File: src/rtl/mem_access_unit.sv
`default_nettype none
// ============================================================================
// Module   : mem_access_unit
// Purpose  : Load/store unit with region decode, byte lanes, sync-read memory
//            sequencing, MMIO wait states and sign/zero-extended load return.
//            Optional macro MISALIGN_SPLIT_EN enables two-beat word-crossing
//            accesses; when undefined such accesses fault.
// Revision : 1.0 - initial release
// ============================================================================
module mem_access_unit #(
    parameter int BIOS_AW = 12,
    parameter int DMEM_AW = 14,
    parameter int IMEM_AW = 14
) (
    input  logic               clk,
    input  logic               rst_n,
    input  logic               req_valid,
    output logic               req_ready,
    input  logic [31:0]        req_addr,
    input  logic [31:0]        req_wdata,
    input  logic               req_we,
    input  logic [2:0]         req_funct3,
    input  logic               pc30,
    output logic               resp_valid,
    output logic [31:0]        resp_rdata,
    output logic               resp_err,
    output logic [BIOS_AW-1:0] bios_addrb,
    input  logic [31:0]        bios_doutb,
    output logic [DMEM_AW-1:0] dmem_addra,
    output logic [31:0]        dmem_dina,
    output logic [3:0]         dmem_wea,
    input  logic [31:0]        dmem_douta,
    output logic [IMEM_AW-1:0] imem_addra,
    output logic [31:0]        imem_dina,
    output logic [3:0]         imem_wea,
    output logic               mmio_valid,
    input  logic               mmio_ready,
    output logic [31:0]        mmio_addr,
    output logic               mmio_we,
    output logic [31:0]        mmio_wdata,
    output logic [3:0]         mmio_wstrb,
    input  logic [31:0]        mmio_rdata
);

    localparam logic [2:0] S_IDLE  = 3'd0;
    localparam logic [2:0] S_BEAT0 = 3'd1;
    localparam logic [2:0] S_WAIT0 = 3'd2;
    localparam logic [2:0] S_BEAT1 = 3'd3;
    localparam logic [2:0] S_WAIT1 = 3'd4;
    localparam logic [2:0] S_MMIO  = 3'd5;
    localparam logic [2:0] S_ERR   = 3'd6;
    localparam logic [2:0] S_RESP  = 3'd7;

    function automatic logic [3:0] size_mask(input logic [1:0] sz);
        case (sz)
            2'b00:   return 4'b0001;
            2'b01:   return 4'b0011;
            default: return 4'b1111;
        endcase
    endfunction

    logic [2:0]  r_state;
    logic [2:0]  w_next;
    logic [31:0] r_addr;
    logic [31:0] r_wdata;
    logic [2:0]  r_f3;
    logic        r_we;
    logic        r_bios;
    logic        r_dmem;
    logic        r_imem;
    logic        r_split;
    logic        r_err;
    logic [31:0] r_rd0;
    logic [31:0] r_resp_rdata;

    // ------------------------------------------------------------------
    // Request decode (combinational on the incoming request)
    // ------------------------------------------------------------------
    logic       w_f3_ok;
    logic       w_misal;
    logic [7:0] w_strb8;
    logic       w_cross;
    logic       w_is_bios;
    logic       w_is_mmio;
    logic       w_dmem_hit;
    logic       w_imem_hit;
    logic       w_no_target;
    logic       w_split;
    logic       w_cross_err;
    logic       w_fault;

    always_comb begin
        w_f3_ok = 1'b0;
        case (req_funct3)
            3'b000, 3'b001, 3'b010: w_f3_ok = 1'b1;
            3'b100, 3'b101:         w_f3_ok = !req_we;
            default:                w_f3_ok = 1'b0;
        endcase
    end

    always_comb begin
        w_misal = 1'b0;
        case (req_funct3[1:0])
            2'b01:   w_misal = req_addr[0];
            2'b10:   w_misal = |req_addr[1:0];
            default: w_misal = 1'b0;
        endcase
    end

    assign w_strb8     = {4'b0000, size_mask(req_funct3[1:0])} << req_addr[1:0];
    assign w_cross     = |w_strb8[7:4];
    assign w_is_bios   = (req_addr[31:28] == 4'b0100);
    assign w_is_mmio   = (req_addr[31:28] == 4'b1000);
    assign w_dmem_hit  = !w_is_bios && !w_is_mmio && req_addr[28];
    assign w_imem_hit  = !w_is_bios && !w_is_mmio && req_we && req_addr[29] && pc30;
    assign w_no_target = !w_is_bios && !w_is_mmio &&
                         (req_we ? !(w_dmem_hit || w_imem_hit) : !w_dmem_hit);

`ifdef MISALIGN_SPLIT_EN
    assign w_split     = w_cross && !w_is_mmio;
    assign w_cross_err = 1'b0;
`else
    assign w_split     = 1'b0;
    assign w_cross_err = w_cross;
`endif

    assign w_fault = !w_f3_ok || w_no_target || (w_is_bios && req_we) ||
                     (w_is_mmio && w_misal) || w_cross_err;

    // ------------------------------------------------------------------
    // FSM: state register
    // ------------------------------------------------------------------
    always_ff @(posedge clk or negedge rst_n) begin
        if (!rst_n) begin
            r_state <= S_IDLE;
        end else begin
            r_state <= w_next;
        end
    end

    // ------------------------------------------------------------------
    // FSM: next state
    // ------------------------------------------------------------------
    always_comb begin
        w_next = r_state;
        case (r_state)
            S_IDLE: begin
                if (req_valid) begin
                    if (w_fault)        w_next = S_ERR;
                    else if (w_is_mmio) w_next = S_MMIO;
                    else                w_next = S_BEAT0;
                end
            end
            S_BEAT0: w_next = S_WAIT0;
            S_WAIT0: w_next = r_split ? S_BEAT1 : S_RESP;
            S_BEAT1: w_next = S_WAIT1;
            S_WAIT1: w_next = S_RESP;
            S_MMIO:  w_next = mmio_ready ? S_RESP : S_MMIO;
            S_ERR:   w_next = S_RESP;
            S_RESP:  w_next = S_IDLE;
            default: w_next = S_IDLE;
        endcase
    end

    // ------------------------------------------------------------------
    // Request latch and load-data datapath
    // ------------------------------------------------------------------
    logic [7:0]  w_r_strb8;
    logic [63:0] w_wd64;
    logic [31:0] w_rd_word;
    logic [31:0] w_lo;
    logic [31:0] w_hi;
    logic [31:0] w_sh32;
    logic [31:0] w_ext;
    logic        w_cap;
    logic        w_hi_sel;

    assign w_r_strb8 = {4'b0000, size_mask(r_f3[1:0])} << r_addr[1:0];
    assign w_wd64    = {32'h0, r_wdata} << {r_addr[1:0], 3'b000};
    assign w_rd_word = r_bios ? bios_doutb : dmem_douta;
    assign w_hi_sel  = (r_state == S_BEAT1) || (r_state == S_WAIT1);

    always_comb begin
        w_lo = w_rd_word;
        w_hi = w_rd_word;
        case (r_state)
            S_WAIT1: begin
                w_lo = r_rd0;
                w_hi = w_rd_word;
            end
            S_MMIO: begin
                w_lo = mmio_rdata;
                w_hi = 32'h0;
            end
            default: begin
                w_lo = w_rd_word;
                w_hi = w_rd_word;
            end
        endcase
    end

    assign w_sh32 = 32'({w_hi, w_lo} >> {r_addr[1:0], 3'b000});

    always_comb begin
        case (r_f3)
            3'b000:  w_ext = {{24{w_sh32[7]}}, w_sh32[7:0]};
            3'b001:  w_ext = {{16{w_sh32[15]}}, w_sh32[15:0]};
            3'b100:  w_ext = {24'h0, w_sh32[7:0]};
            3'b101:  w_ext = {16'h0, w_sh32[15:0]};
            default: w_ext = w_sh32;
        endcase
    end

    // Load data is captured on the edge that completes the last data beat
    assign w_cap = !r_we && (((r_state == S_WAIT0) && !r_split) ||
                             (r_state == S_WAIT1) ||
                             ((r_state == S_MMIO) && mmio_ready));

    always_ff @(posedge clk or negedge rst_n) begin
        if (!rst_n) begin
            r_addr       <= 32'h0;
            r_wdata      <= 32'h0;
            r_f3         <= 3'b000;
            r_we         <= 1'b0;
            r_bios       <= 1'b0;
            r_dmem       <= 1'b0;
            r_imem       <= 1'b0;
            r_split      <= 1'b0;
            r_err        <= 1'b0;
            r_rd0        <= 32'h0;
            r_resp_rdata <= 32'h0;
        end else begin
            if ((r_state == S_IDLE) && req_valid) begin
                r_addr  <= req_addr;
                r_wdata <= req_wdata;
                r_f3    <= req_funct3;
                r_we    <= req_we;
                r_bios  <= w_is_bios;
                r_dmem  <= w_dmem_hit;
                r_imem  <= w_imem_hit;
                r_split <= w_split;
                r_err   <= w_fault;
            end
            if (r_state == S_WAIT0) begin
                r_rd0 <= w_rd_word;
            end
            if (w_cap) begin
                r_resp_rdata <= w_ext;
            end else if (r_state == S_RESP) begin
                r_resp_rdata <= 32'h0;
            end
        end
    end

    // ------------------------------------------------------------------
    // FSM: outputs, decoded from registered state only
    // ------------------------------------------------------------------
    logic       w_beat;
    logic [3:0] w_beat_strb;

    always_comb begin
        w_beat      = (r_state == S_BEAT0) || (r_state == S_BEAT1);
        w_beat_strb = (r_state == S_BEAT1) ? w_r_strb8[7:4] : w_r_strb8[3:0];

        req_ready   = (r_state == S_IDLE);
        resp_valid  = (r_state == S_RESP);
        resp_err    = (r_state == S_RESP) && r_err;
        resp_rdata  = r_resp_rdata;

        bios_addrb  = r_addr[BIOS_AW+1:2] + {{(BIOS_AW-1){1'b0}}, w_hi_sel};
        dmem_addra  = r_addr[DMEM_AW+1:2] + {{(DMEM_AW-1){1'b0}}, w_hi_sel};
        imem_addra  = r_addr[IMEM_AW+1:2] + {{(IMEM_AW-1){1'b0}}, w_hi_sel};
        dmem_dina   = (r_state == S_BEAT1) ? w_wd64[63:32] : w_wd64[31:0];
        imem_dina   = dmem_dina;
        dmem_wea    = (w_beat && r_we && r_dmem) ? w_beat_strb : 4'b0000;
        imem_wea    = (w_beat && r_we && r_imem) ? w_beat_strb : 4'b0000;

        mmio_valid  = (r_state == S_MMIO);
        mmio_addr   = mmio_valid ? r_addr : 32'h0;
        mmio_we     = mmio_valid && r_we;
        mmio_wdata  = mmio_we ? w_wd64[31:0] : 32'h0;
        mmio_wstrb  = mmio_we ? w_r_strb8[3:0] : 4'b0000;
    end

endmodule
`default_nettype wire

File: config.mk
export PLATFORM = ihp-sg13g2
export DESIGN_NAME = mem_access_unit
export DESIGN_NICKNAME = d
export VERILOG_FILES = /design/src/rtl/mem_access_unit.sv
export SDC_FILE = /design/constraint.sdc
export NUM_CORES = 1
export LEC_CHECK = 0
export BUFFER_PORTS_ARGS = -buffer_cell sg13g2_buf_2
export CAP_MARGIN = 0
export CORE_UTILIZATION = 45
export DETAILED_ROUTE_END_ITERATION = 10
export GPL_TIMING_DRIVEN = 0
export PLACE_DENSITY = 0.81
export SLEW_MARGIN = 20
export SYNTH_ARGS = -nofsm -noshare
export SYNTH_HDL_FRONTEND = slang
export SYNTH_SLANG_ARGS = --single-unit
File: constraint.sdc
create_clock -name clk -period 3.1 [get_ports clk]
set_clock_uncertainty 0.2 [all_clocks]
set_input_delay 0.62 -clock clk [delete_from_list [all_inputs] [get_ports clk]]
set_output_delay 0.62 -clock clk [all_outputs]
set_load 0.005 [all_outputs]
==> out/results.txt, run 1 <==
classification of the worst-slack hold path - reg -> reg
die span in x - 230 um
Antenna Violating Nets Remaining - 0
Post-route DRC - 0
via/cell ratio - 6.28
Crit. End Element - primary output
weighted congestion reported at the end of routability-driven placement - 0.603
Critical Path AT - 2140 ps
number of maximum-capacitance violations - 0
total via count after detailed routing - 10100
die height - 230 um
CP Data Required Time - 2280 ps
cell area after layout - 0.0229 mm2
FP Rows - 51
number of port buffers - 385
number of hold violations in the final report - 0
CP Max Fanout - 8
number of warnings reported in the yosys synthesis log - 1
Post-Synthesis Cells - 1053
worst hold stages - 2
first-pass iteration count of the detailed router - 5
number of clock buffers inserted by TritonCTS - 49
wire length of the first global-routing pass - 79.5 mm
buffer type at the clock tree root - buf_8
post-synthesis cell area - 0.0170 mm2
number of placed I/O pins - 386
post-DP HPWL - 46.1 mm
share of post-route cells with drive strength above 1 - 30.5%
Cell Area, Placed - 0.0213 mm2
# H-tree levels - 5
effective utilization at floorplan - 45.6%
result of the run - complete, but fails checks
Reg power frac - 33.4%
number of global-route vias before repair - 10200
post-route minimum period - 2960 ps
pins over their fanout limit - 1
final period utilization - 95.6%
global routing usage on Metal2 - 31.9%
global-route track usage on Metal4 - 0.919%
fmax - 0.337 GHz
pre-CTS worst setup slack - 291 ps
worst skew pair latency - 360 ps
maximum number of pins on one net before global-route repair - 17
initial antenna violation count - 0
clock transition at the register clock pins on the worst setup and hold paths after CTS - 30 ps
final count of negative-setup-slack endpoints - 0
highest ir drop seen on vdd - 8.40 mV
Metal3 global-route usage - 21.9%
sequential cell area fraction in the yosys report - 39.7%
n_taps - 0
commonest non-fill, non-tap cell in the layout - buf_2
core area - 0.0374 mm2
share of the core filled with cells in the final layout - 61.2%
clock sink count - 138
overall track demand over capacity in global routing - 13.4%
Die ar. - 0.0527 mm2
Avg Cell Area, Syn - 16.2 um2
Diodes inserted - 0
top library cells by usage in the layout, fill and taps aside - buf_2 (421), buf_1 (204), mux2_1 (189), dfrbpq_1 (138), nor2_1 (99)
register bit total from synthesis - 138
layout overhead on the synthesized area - 34.2%
portion of total power attributed to the clock network - 18.7%
crit path launch type - register
clock buffer depth - 3
violations in the final reports - fanout limit
Syn Nets - 1222
wirelength, routed - 55.4 mm
logic gate share of total power - 47.9%
slew margin rel. - 87.1%
max-slew violation total from the final report - 0
power density cells - 519 mW/mm2
Worst R2R Path Depth - 12
routed length per placed instance - 34.6 um
static leakage - 1080 nW
Layout Nets - 1762
post-layout worst setup margin - 135 ps
filler cell count in the final layout - 1964
Congestion Overflow GR - 0
CTS tree - built
count of cell types in the netlist - 31
type of the worst setup path - reg -> out
layer with the highest usage after global routing - Metal2
Switching Fraction - 33.1%
net switching power of the design - 3.93 mW
detailed router's first-iteration violation count - 1003
Power Internal - 7.94 mW
slew at the pin closest to its max-slew limit - 324 ps
==> Yosys cell counts <==
| library cell | instances | area (um2) |
|---|---|---|
| nand3b_1 | 2 | 25.4 |
| dfrbpq_1 | 138 | 6760 |
| a21oi_1 | 64 | 581 |
| nor4_2 | 1 | 21.8 |
| a21o_1 | 4 | 50.8 |
| nand2_1 | 56 | 406 |
| mux4_1 | 15 | 572 |
| nor3_1 | 9 | 81.6 |
| buf_2 | 27 | 245 |
| xnor2_1 | 8 | 116 |
| nand4_1 | 1 | 10.9 |
| nor3_2 | 1 | 16.3 |
| a22oi_1 | 32 | 347 |
| nand2b_1 | 35 | 318 |
| nand3_1 | 46 | 417 |
| nor2b_1 | 31 | 281 |
| nor2_1 | 99 | 719 |
| buf_8 | 7 | 165 |
| or2_1 | 5 | 45.4 |
| buf_4 | 4 | 58.1 |
| o21ai_1 | 61 | 553 |
| nor4_1 | 1 | 10.9 |
| nand2b_2 | 1 | 14.5 |
| a21oi_2 | 1 | 14.5 |
| mux2_1 | 189 | 3430 |
| nor2_2 | 1 | 10.9 |
| inv_1 | 24 | 131 |
| buf_1 | 109 | 791 |
| a221oi_1 | 13 | 189 |
| and2_1 | 62 | 562 |
| xor2_1 | 6 | 87.1 |
==> final timing paths <==
kind / end / from / slack (ps)
setup reg to reg: r_wdata[18] / r_state[0] / 730
min in group asynchronous: r_wdata[8] / rst_n / 660
hold / removal: resp_rdata[8] / resp_rdata[8] / 80
max in group asynchronous: resp_rdata[11] / rst_n / 1240
setup / recovery: imem_addra[7] / r_state[1] / 140
hold reg to reg: resp_rdata[8] / resp_rdata[8] / 80
==> cell type report <==
| class | count | area, um2 | area share, % |
|---|---|---|---|
| Multi-Input combinational cell | 744 | 8890 | 38.9 |
| Sequential cell | 138 | 6760 | 29.6 |
| Timing Repair Buffer | 489 | 4260 | 18.6 |
| Clock buffer | 49 | 1500 | 6.58 |
| Buffer | 147 | 1260 | 5.51 |
| Inverter | 24 | 131 | 0.571 |
| Clock inverter | 10 | 54.4 | 0.238 |
==> layer usage <==
metal	routed length, um	up-vias
Metal3	24700	557
Metal5	326	-
Metal1	-	4798
Metal4	3970	39
Metal2	26400	4658
==> sequential cells by signal, indices dropped and copies added (netlist names) <==
signal      cells
r_bios          1
r_state         3
r_wdata        32
r_addr         32
resp_rdata     32
r_f3            3
r_err           1
r_we            1
r_imem          1
r_rd0          32
==> critical path, cell delays in order, from the launching register on <==
cell and delay [ps]:
dfrbpq_1 180, buf_8 80, buf_1 130, nand2b_2 150, o21ai_1 220, nand4_1 200, or2_1 150, buf_4 80
buf_2 120, nor3_2 120, xnor2_1 170, buf_1 120, buf_2 80
==> cells by family (layout without fill, tap and decap cells) <==
| group | Yosys count | after routing | synth area share [%] |
|---|---|---|---|
| flip-flops | 138 | 138 | 39.7 |
| AND/OR/NAND/NOR | 351 | 351 | 17.3 |
| XOR/XNOR | 14 | 14 | 1.19 |
| multiplexers | 204 | 204 | 23.5 |
| AO/OA/AOI/OAI | 175 | 175 | 10.2 |
| buffers and inverters | 171 | 719 | 8.16 |
==> power groups by stage <==
| stage | clock network, mW | registers (mW) | logic, mW |
|---|---|---|---|
| after detailed placement | 0 | 3.97 | 5.56 |
| after floorplan | 0 | 3.85 | 3.36 |
| final | 2.22 | 3.96 | 5.68 |
| after CTS | 2.22 | 3.96 | 5.60 |
| after global placement | 0 | 3.96 | 5.20 |
| after global routing | 2.31 | 4.03 | 6.13 |
==> per-stage QoR <==
stage | power, mW | std cells | TNS [ps] | hold slack [ps]
2_1_floorplan | 7.21 | 1053 | 0 | 62.8
3_3_place_gp | 9.16 | 1438 | 0 | 78.1
3_5_place_dp | 9.53 | 1539 | 0 | 81.0
4_1_cts | 11.8 | 1598 | 0 | 87.7
5_1_grt | 12.5 | 1601 | -7.95 | 100
6_report | 11.9 | 1601 | 0 | 83.1
==> repair_timing <==
action                                  in CTS  in global routing
hold buffers                                 0                  0
pin swaps                                    0                  4
endpoints found under the setup margin      19                 43
gates resized for setup                      2                  9
setup buffers                                0                  3
Power figures use the tool's default switching activity.
==> run 2, diff against run 1 <==
--- a/config.mk
+++ b/config.mk
@@ -10,6 +10,7 @@
 export CORE_UTILIZATION = 45
 export DETAILED_ROUTE_END_ITERATION = 10
 export GPL_TIMING_DRIVEN = 0
+export HOLD_SLACK_MARGIN = 0.15
 export PLACE_DENSITY = 0.81
 export SLEW_MARGIN = 20
 export SYNTH_ARGS = -nofsm -noshare
==> out/results.txt, run 2 (synthesized netlist as in run 1, its figures left out) <==
result of the run - complete, but fails checks (unchanged)
violations in the final reports - fanout limit (unchanged)
fmax - 0.335 GHz (was 0.337 GHz)
HP Start - r_addr[5] (was resp_rdata[8])
commonest non-fill, non-tap cell in the layout - buf_2 (unchanged)
# H-tree levels - 5 (unchanged)
number of clock buffers inserted by TritonCTS - 49 (unchanged)
routed length per placed instance - 34.2 um (was 34.6 um)
layout overhead on the synthesized area - 43.7% (was 34.2%)
detailed router's first-iteration violation count - 1031 (was 1003)
CTS tree - built (unchanged)
clock transition at the register clock pins on the worst setup and hold paths after CTS - 30 ps (about the same)
portion of total power attributed to the clock network - 17.7% (was 18.7%)
type of the worst setup path - reg -> out (unchanged)
buffer type at the clock tree root - buf_8 (unchanged)
total via count after detailed routing - 10600 (was 10100)
aggregate negative setup slack - 0 ps (unchanged)
pins over their fanout limit - 1 (unchanged)
Reg power frac - 31.2% (was 33.4%)
Critical Path AT - 2170 ps (was 2140 ps)
Cell Area, Placed - 0.0213 mm2 (unchanged)
net switching power of the design - 4.08 mW (was 3.93 mW)
filler cell count in the final layout - 1830 (was 1964)
Worst R2R Path Depth - 12 (unchanged)
number of port buffers - 385 (unchanged)
wirelength, routed - 58.1 mm (was 55.4 mm)
post-route minimum period - 2990 ps (was 2960 ps)
Congestion Overflow GR - 0 (unchanged)
core area - 0.0374 mm2 (unchanged)
Overall Power - 12.6 mW (was 11.9 mW)
die height - 230 um (unchanged)
area occupied by multi-input gates - 0.00889 mm2 (unchanged)
Layout Nets - 1861 (was 1762)
via/cell ratio - 6.26 (was 6.28)
n_taps - 0 (unchanged)
classification of the worst-slack hold path - reg -> reg (unchanged)
power density cells - 516 mW/mm2 (was 519 mW/mm2)
FP Rows - 51 (unchanged)
top library cells by usage in the layout, fill and taps aside - buf_2 (420), buf_1 (205), mux2_1 (189), dfrbpq_1 (138) (was buf_2 (421), buf_1 (204), mux2_1 (189), dfrbpq_1 (138), nor2_1 (99))
weighted congestion reported at the end of routability-driven placement - 0.603 (unchanged)
number of maximum-capacitance violations - 0 (unchanged)
number of placed I/O pins - 386 (unchanged)
clock buffer depth - 3 (unchanged)
clock sink count - 138 (unchanged)
cell area after layout - 0.0245 mm2 (was 0.0229 mm2)
share of post-route cells with drive strength above 1 - 28.6% (was 30.5%)
worst-case hold slack - 150 ps (was 83.1 ps)
Sequential Area - 0.00676 mm2 (unchanged)
number of global-route vias before repair - 10800 (was 10200)
Antenna Violating Nets Remaining - 0 (unchanged)
number of hold violations in the final report - 0 (unchanged)
logic gate share of total power - 51.1% (was 47.9%)
Die ar. - 0.0527 mm2 (unchanged)
Cell Count Post-Placement - 1539 (unchanged)
static leakage - 1020 nW (was 1080 nW)
Crit. End Element - primary output (unchanged)
CP Max Fanout - 8 (unchanged)
post-DP HPWL - 46.1 mm (unchanged)
final period utilization - 96.3% (was 95.6%)
die span in x - 230 um (unchanged)
Power Internal - 8.54 mW (was 7.94 mW)
max-slew violation total from the final report - 0 (unchanged)
initial antenna violation count - 0 (unchanged)
Worst Setup SP - r_state[2] (was r_state[1])
slew at the pin closest to its max-slew limit - 334 ps (was 324 ps)
crit path launch type - register (unchanged)
reg2reg start - r_state[0] (unchanged)
maximum number of pins on one net before global-route repair - 17 (unchanged)
Switching Fraction - 32.3% (was 33.1%)
worst hold stages - 1 (was 2)
wire length of the first global-routing pass - 83.9 mm (was 79.5 mm)
CP Data Required Time - 2280 ps (about the same)
effective utilization at floorplan - 45.6% (unchanged)
Diodes inserted - 0 (unchanged)
final count of negative-setup-slack endpoints - 0 (unchanged)
highest ir drop seen on vdd - 8.88 mV (was 8.40 mV)
first-pass iteration count of the detailed router - 5 (unchanged)
overall track demand over capacity in global routing - 14.1% (was 13.4%)
worst skew pair latency - 370 ps (was 360 ps)
Post-route DRC - 0 (unchanged)
number of standard cells in the final layout excluding fillers - 1700 (was 1601)
slew margin rel. - 86.7% (was 87.1%)
==> run 2: cell count changes in the layout (fill, tap and decap cells not counted), sizes merged <==
cell | previous run | this run
dlygate4sd3 | 0 | 99
==> run 2: area by class of cell <==
type,count,share of cell area (%)
multi-input cells,744,36.3
flip-flops and latches,138,27.6
repair buffers,588,24.0
clock buffers,49,6.14
plain buffers,147,5.14
inverters,24,0.534
clock inverters,10,0.222
==> run 2: final timing paths <==
kind	endpoint	slack, ps
max	imem_addra[7]	110
min	r_addr[5]	150
max reg2reg	r_wdata[9]	710
min reg2reg	r_addr[5]	150
max in group asynchronous	resp_rdata[25]	1230
min in group asynchronous	r_rd0[7]	650
==> run 2: metrics by stage <==
stage	worst slack, ps	util [%]
floorplan	978	-
global placement	260	54.9
detailed placement	291	56.9
CTS	24.6	65.4
global route	-13.3	65.5
finish	114	65.5
==> run 2: worst max-delay path: stages (launching register included) <==
cell	delay, ps
dfrbpq_1	180
buf_8	80
buf_1	140
nand3b_1	130
buf_4	120
o21ai_1	110
nand4_1	200
or2_1	150
buf_4	80
buf_2	120
nor3_2	120
xnor2_1	170
buf_1	120
buf_2	80
==> run 2: per-layer routing <==
| metal | GRT usage [%] | vias up | wire length (um) |
|---|---|---|---|
| Metal1 | - | 5000 | - |
| Metal2 | 33.7 | 4981 | 27800 |
| Metal3 | 22.6 | 628 | 25500 |
| Metal4 | 1.23 | 34 | 4610 |
| Metal5 | 0 | - | 207 |
==> run 2: timing repair <==
item | in CTS | in global routing
pin swaps | 0 | 3
setup buffers | 0 | 3
hold buffers | 99 | 0
hold endpoints to repair | 99 | 0
setup endpoints to repair | 19 | 45
gates resized for setup | 2 | 8
==> run 2: power groups by stage <==
stage	clock network, mW	registers, mW	logic [mW]
floorplan	0	3.85	3.36
detailed placement	0	3.97	5.56
CTS	2.22	3.92	6.31
global route	2.31	4.00	6.91
global placement	0	3.96	5.20
finish	2.23	3.94	6.45
==> run 3, diff against run 2 <==
--- a/config.mk
+++ b/config.mk
@@ -11,7 +11,7 @@
 export DETAILED_ROUTE_END_ITERATION = 10
 export GPL_TIMING_DRIVEN = 0
 export HOLD_SLACK_MARGIN = 0.15
-export PLACE_DENSITY = 0.81
+export PLACE_DENSITY = 0.76
 export SLEW_MARGIN = 20
 export SYNTH_ARGS = -nofsm -noshare
 export SYNTH_HDL_FRONTEND = slang
==> out/results.txt, run 3 (synthesized netlist as in run 1, its figures left out) <==
cell area after layout - 0.0245 mm2 (about the same)
filler cell count in the final layout - 1839 (was 1830)
crit path launch type - register (unchanged)
commonest non-fill, non-tap cell in the layout - buf_2 (unchanged)
CP cell instances - buf_8 -> buf_4 -> buf_2 -> nor2b_2 -> and2_1 -> buf_1 -> buf_2 -> buf_2 -> buf_2 -> buf_2 -> a21oi_1 -> nor2_1 -> buf_1 -> buf_2 (was buf_8 -> buf_1 -> nand3b_1 -> buf_4 -> o21ai_1 -> nand4_1 -> or2_1 -> buf_4 -> buf_2 -> nor3_2 -> xnor2_1 -> buf_1 -> buf_2)
highest ir drop seen on vdd - 10.4 mV (was 8.88 mV)
first-pass iteration count of the detailed router - 5 (unchanged)
buffer type at the clock tree root - buf_8 (unchanged)
fmax - 0.338 GHz (was 0.335 GHz)
Layout Nets - 1861 (unchanged)
number of clock buffers inserted by TritonCTS - 49 (unchanged)
Die ar. - 0.0527 mm2 (unchanged)
worst skew pair latency - 370 ps (about the same)
Sequential Area - 0.00676 mm2 (unchanged)
net switching power of the design - 4.07 mW (was 4.08 mW)
final period utilization - 95.5% (was 96.3%)
post-DP HPWL - 46.2 mm (was 46.1 mm)
worst-case hold slack - 153 ps (was 150 ps)
RSZ-0062 raised after global routing - false
aggregate negative setup slack - 0 ps (unchanged)
maximum number of pins on one net before global-route repair - 17 (unchanged)
portion of total power attributed to the clock network - 17.6% (was 17.7%)
delay of the slowest critical-path stage - 180 ps (was 200 ps)
# H-tree levels - 5 (unchanged)
reg2reg start - r_state[0] (unchanged)
Critical path destination - imem_dina[7] (was imem_addra[7])
share of the core filled with cells in the final layout - 65.6% (was 65.5%)
via/cell ratio - 6.18 (was 6.26)
FP Rows - 51 (unchanged)
classification of the worst-slack hold path - reg -> reg (unchanged)
top library cells by usage in the layout, fill and taps aside - buf_2 (423), buf_1 (200), mux2_1 (189), dfrbpq_1 (138), dlygate4sd3_1 (101) (was buf_2 (420), buf_1 (205), mux2_1 (189), dfrbpq_1 (138))
Power Internal - 8.56 mW (was 8.54 mW)
max-slew violation total from the final report - 0 (unchanged)
Crit. End Element - primary output (unchanged)
critical path's slowest cell - dfrbpq_1 (was nand4_1)
reg2reg end - r_wdata[8] (was r_wdata[9])
Worst R2R Path Depth - 12 (unchanged)
initial antenna violation count - 0 (unchanged)
detailed router's first-iteration violation count - 844 (was 1031)
final count of negative-setup-slack endpoints - 0 (unchanged)
layout overhead on the synthesized area - 43.9% (was 43.7%)
CTS tree - built (unchanged)
violations in the final reports - fanout limit (unchanged)
core area - 0.0374 mm2 (unchanged)
number of gates on the worst path with buffers counted - 14 (was 13)
overall track demand over capacity in global routing - 14.1% (about the same)
pins over their fanout limit - 1 (unchanged)
number of global-route vias before repair - 10700 (was 10800)
Antenna Violating Nets Remaining - 0 (unchanged)
clock transition at the register clock pins on the worst setup and hold paths after CTS - 20 ps (was 30 ps)
Switching Fraction - 32.2% (was 32.3%)
share of post-route cells with drive strength above 1 - 28.9% (was 28.6%)
total via count after detailed routing - 10500 (was 10600)
Post-route DRC - 0 (unchanged)
CP Data Required Time - 2280 ps (about the same)
number of hold violations in the final report - 0 (unchanged)
number of placed I/O pins - 386 (unchanged)
clock sink count - 138 (unchanged)
logic gate share of total power - 51.2% (was 51.1%)
routed length per placed instance - 34.1 um (was 34.2 um)
post-route minimum period - 2960 ps (was 2990 ps)
slew at the pin closest to its max-slew limit - 380 ps (was 334 ps)
number of port buffers - 385 (unchanged)
die height - 230 um (unchanged)
Critical Path AT - 2140 ps (was 2170 ps)
wire length of the first global-routing pass - 83.5 mm (was 83.9 mm)
slew margin rel. - 84.9% (was 86.7%)
die span in x - 230 um (unchanged)
Worst Setup SP - r_state[0] (was r_state[2])
area occupied by multi-input gates - 0.00889 mm2 (unchanged)
clock buffer depth - 3 (unchanged)
Largest delay share family, worst path - buffers and inverters (unchanged)
weighted congestion reported at the end of routability-driven placement - 0.620 (was 0.603)
Congestion Overflow GR - 0 (unchanged)
Reg power frac - 31.2% (about the same)
Buf+Inv Stages, Crit Path - 10 (was 7)
Diodes inserted - 0 (unchanged)
reg-to-reg setup timing slack - 700 ps (was 710 ps)
Overall Power - 12.6 mW (about the same)
power density cells - 515 mW/mm2 (was 516 mW/mm2)
type of the worst setup path - reg -> out (unchanged)
Cell Area, Placed - 0.0213 mm2 (unchanged)
result of the run - complete, but fails checks (unchanged)
number of maximum-capacitance violations - 0 (unchanged)
dominant cell type by count on the critical path - buf_2
n_taps - 0 (unchanged)
static leakage - 1020 nW (about the same)
CP Max Fanout - 8 (unchanged)
wirelength, routed - 57.9 mm (was 58.1 mm)
effective utilization at floorplan - 45.6% (unchanged)
-- run 3: worst min-delay path by stage --
stage,cells after the start,end,start,slack [ps]
2_1_floorplan,2,r_imem,r_imem,60
3_3_place_gp,2,r_imem,r_imem,80
3_5_place_dp,2,resp_rdata[8],resp_rdata[8],80
4_1_cts,1,r_wdata[24],r_wdata[24],150
5_1_grt,1,r_wdata[24],r_wdata[24],160
6_report,1,r_addr[7],r_addr[7],150
-- run 3: routing by layer --
metal / wire length [um] / GRT usage, % / vias to the layer above
Metal2: 28200 / 33.8 / 4995
Metal5: 72 / 0 / -
Metal4: 3620 / 0.745 / 14
Metal1: - / - / 4999
Metal3: 26100 / 22.8 / 499
-- run 3: timing repair --
item                                   4_1_cts  5_1_grt
setup buffers                                0        1
pin swaps                                    0        3
endpoints found under the hold margin      101        0
hold buffers                               101        0
setup endpoints to repair                   21       58
resized for setup                            4       11
gates cloned                                 0        0
-- run 3: area by class of cell --
class | instances | area share [%]
Buffer | 147 | 5.14
Clock buffer | 49 | 6.14
Clock inverter | 10 | 0.222
Inverter | 24 | 0.555
Multi-Input combinational cell | 744 | 36.3
Sequential cell | 138 | 27.6
Timing Repair Buffer | 588 | 24.1
-- run 3: worst reg2reg max path, stage by stage, from the launching register on --
cell and delay (ps):
dfrbpq_1 180, buf_8 90, buf_4 90, buf_2 140, buf_2 130, buf_1 210, nor3_1 130, nand2_1 70
buf_4 100, buf_1 190, buf_2 180, buf_1 320, mux2_1 250
-- run 3: metrics by stage --
step	cells	setup slack, ps
2_1_floorplan	1053	978
3_3_place_gp	1438	260
3_5_place_dp	1539	242
4_1_cts	1699	40.2
5_1_grt	1700	25.6
6_report	1700	139
-- run 3: power groups by stage --
stage / clock [mW] / sequential (mW) / combinational, mW
after floorplan: 0 / 3.85 / 3.36
after detailed placement: 0 / 3.97 / 5.58
after global placement: 0 / 3.96 / 5.21
final: 2.22 / 3.94 / 6.46
after CTS: 2.22 / 3.92 / 6.33
after global routing: 2.31 / 4.00 / 6.92
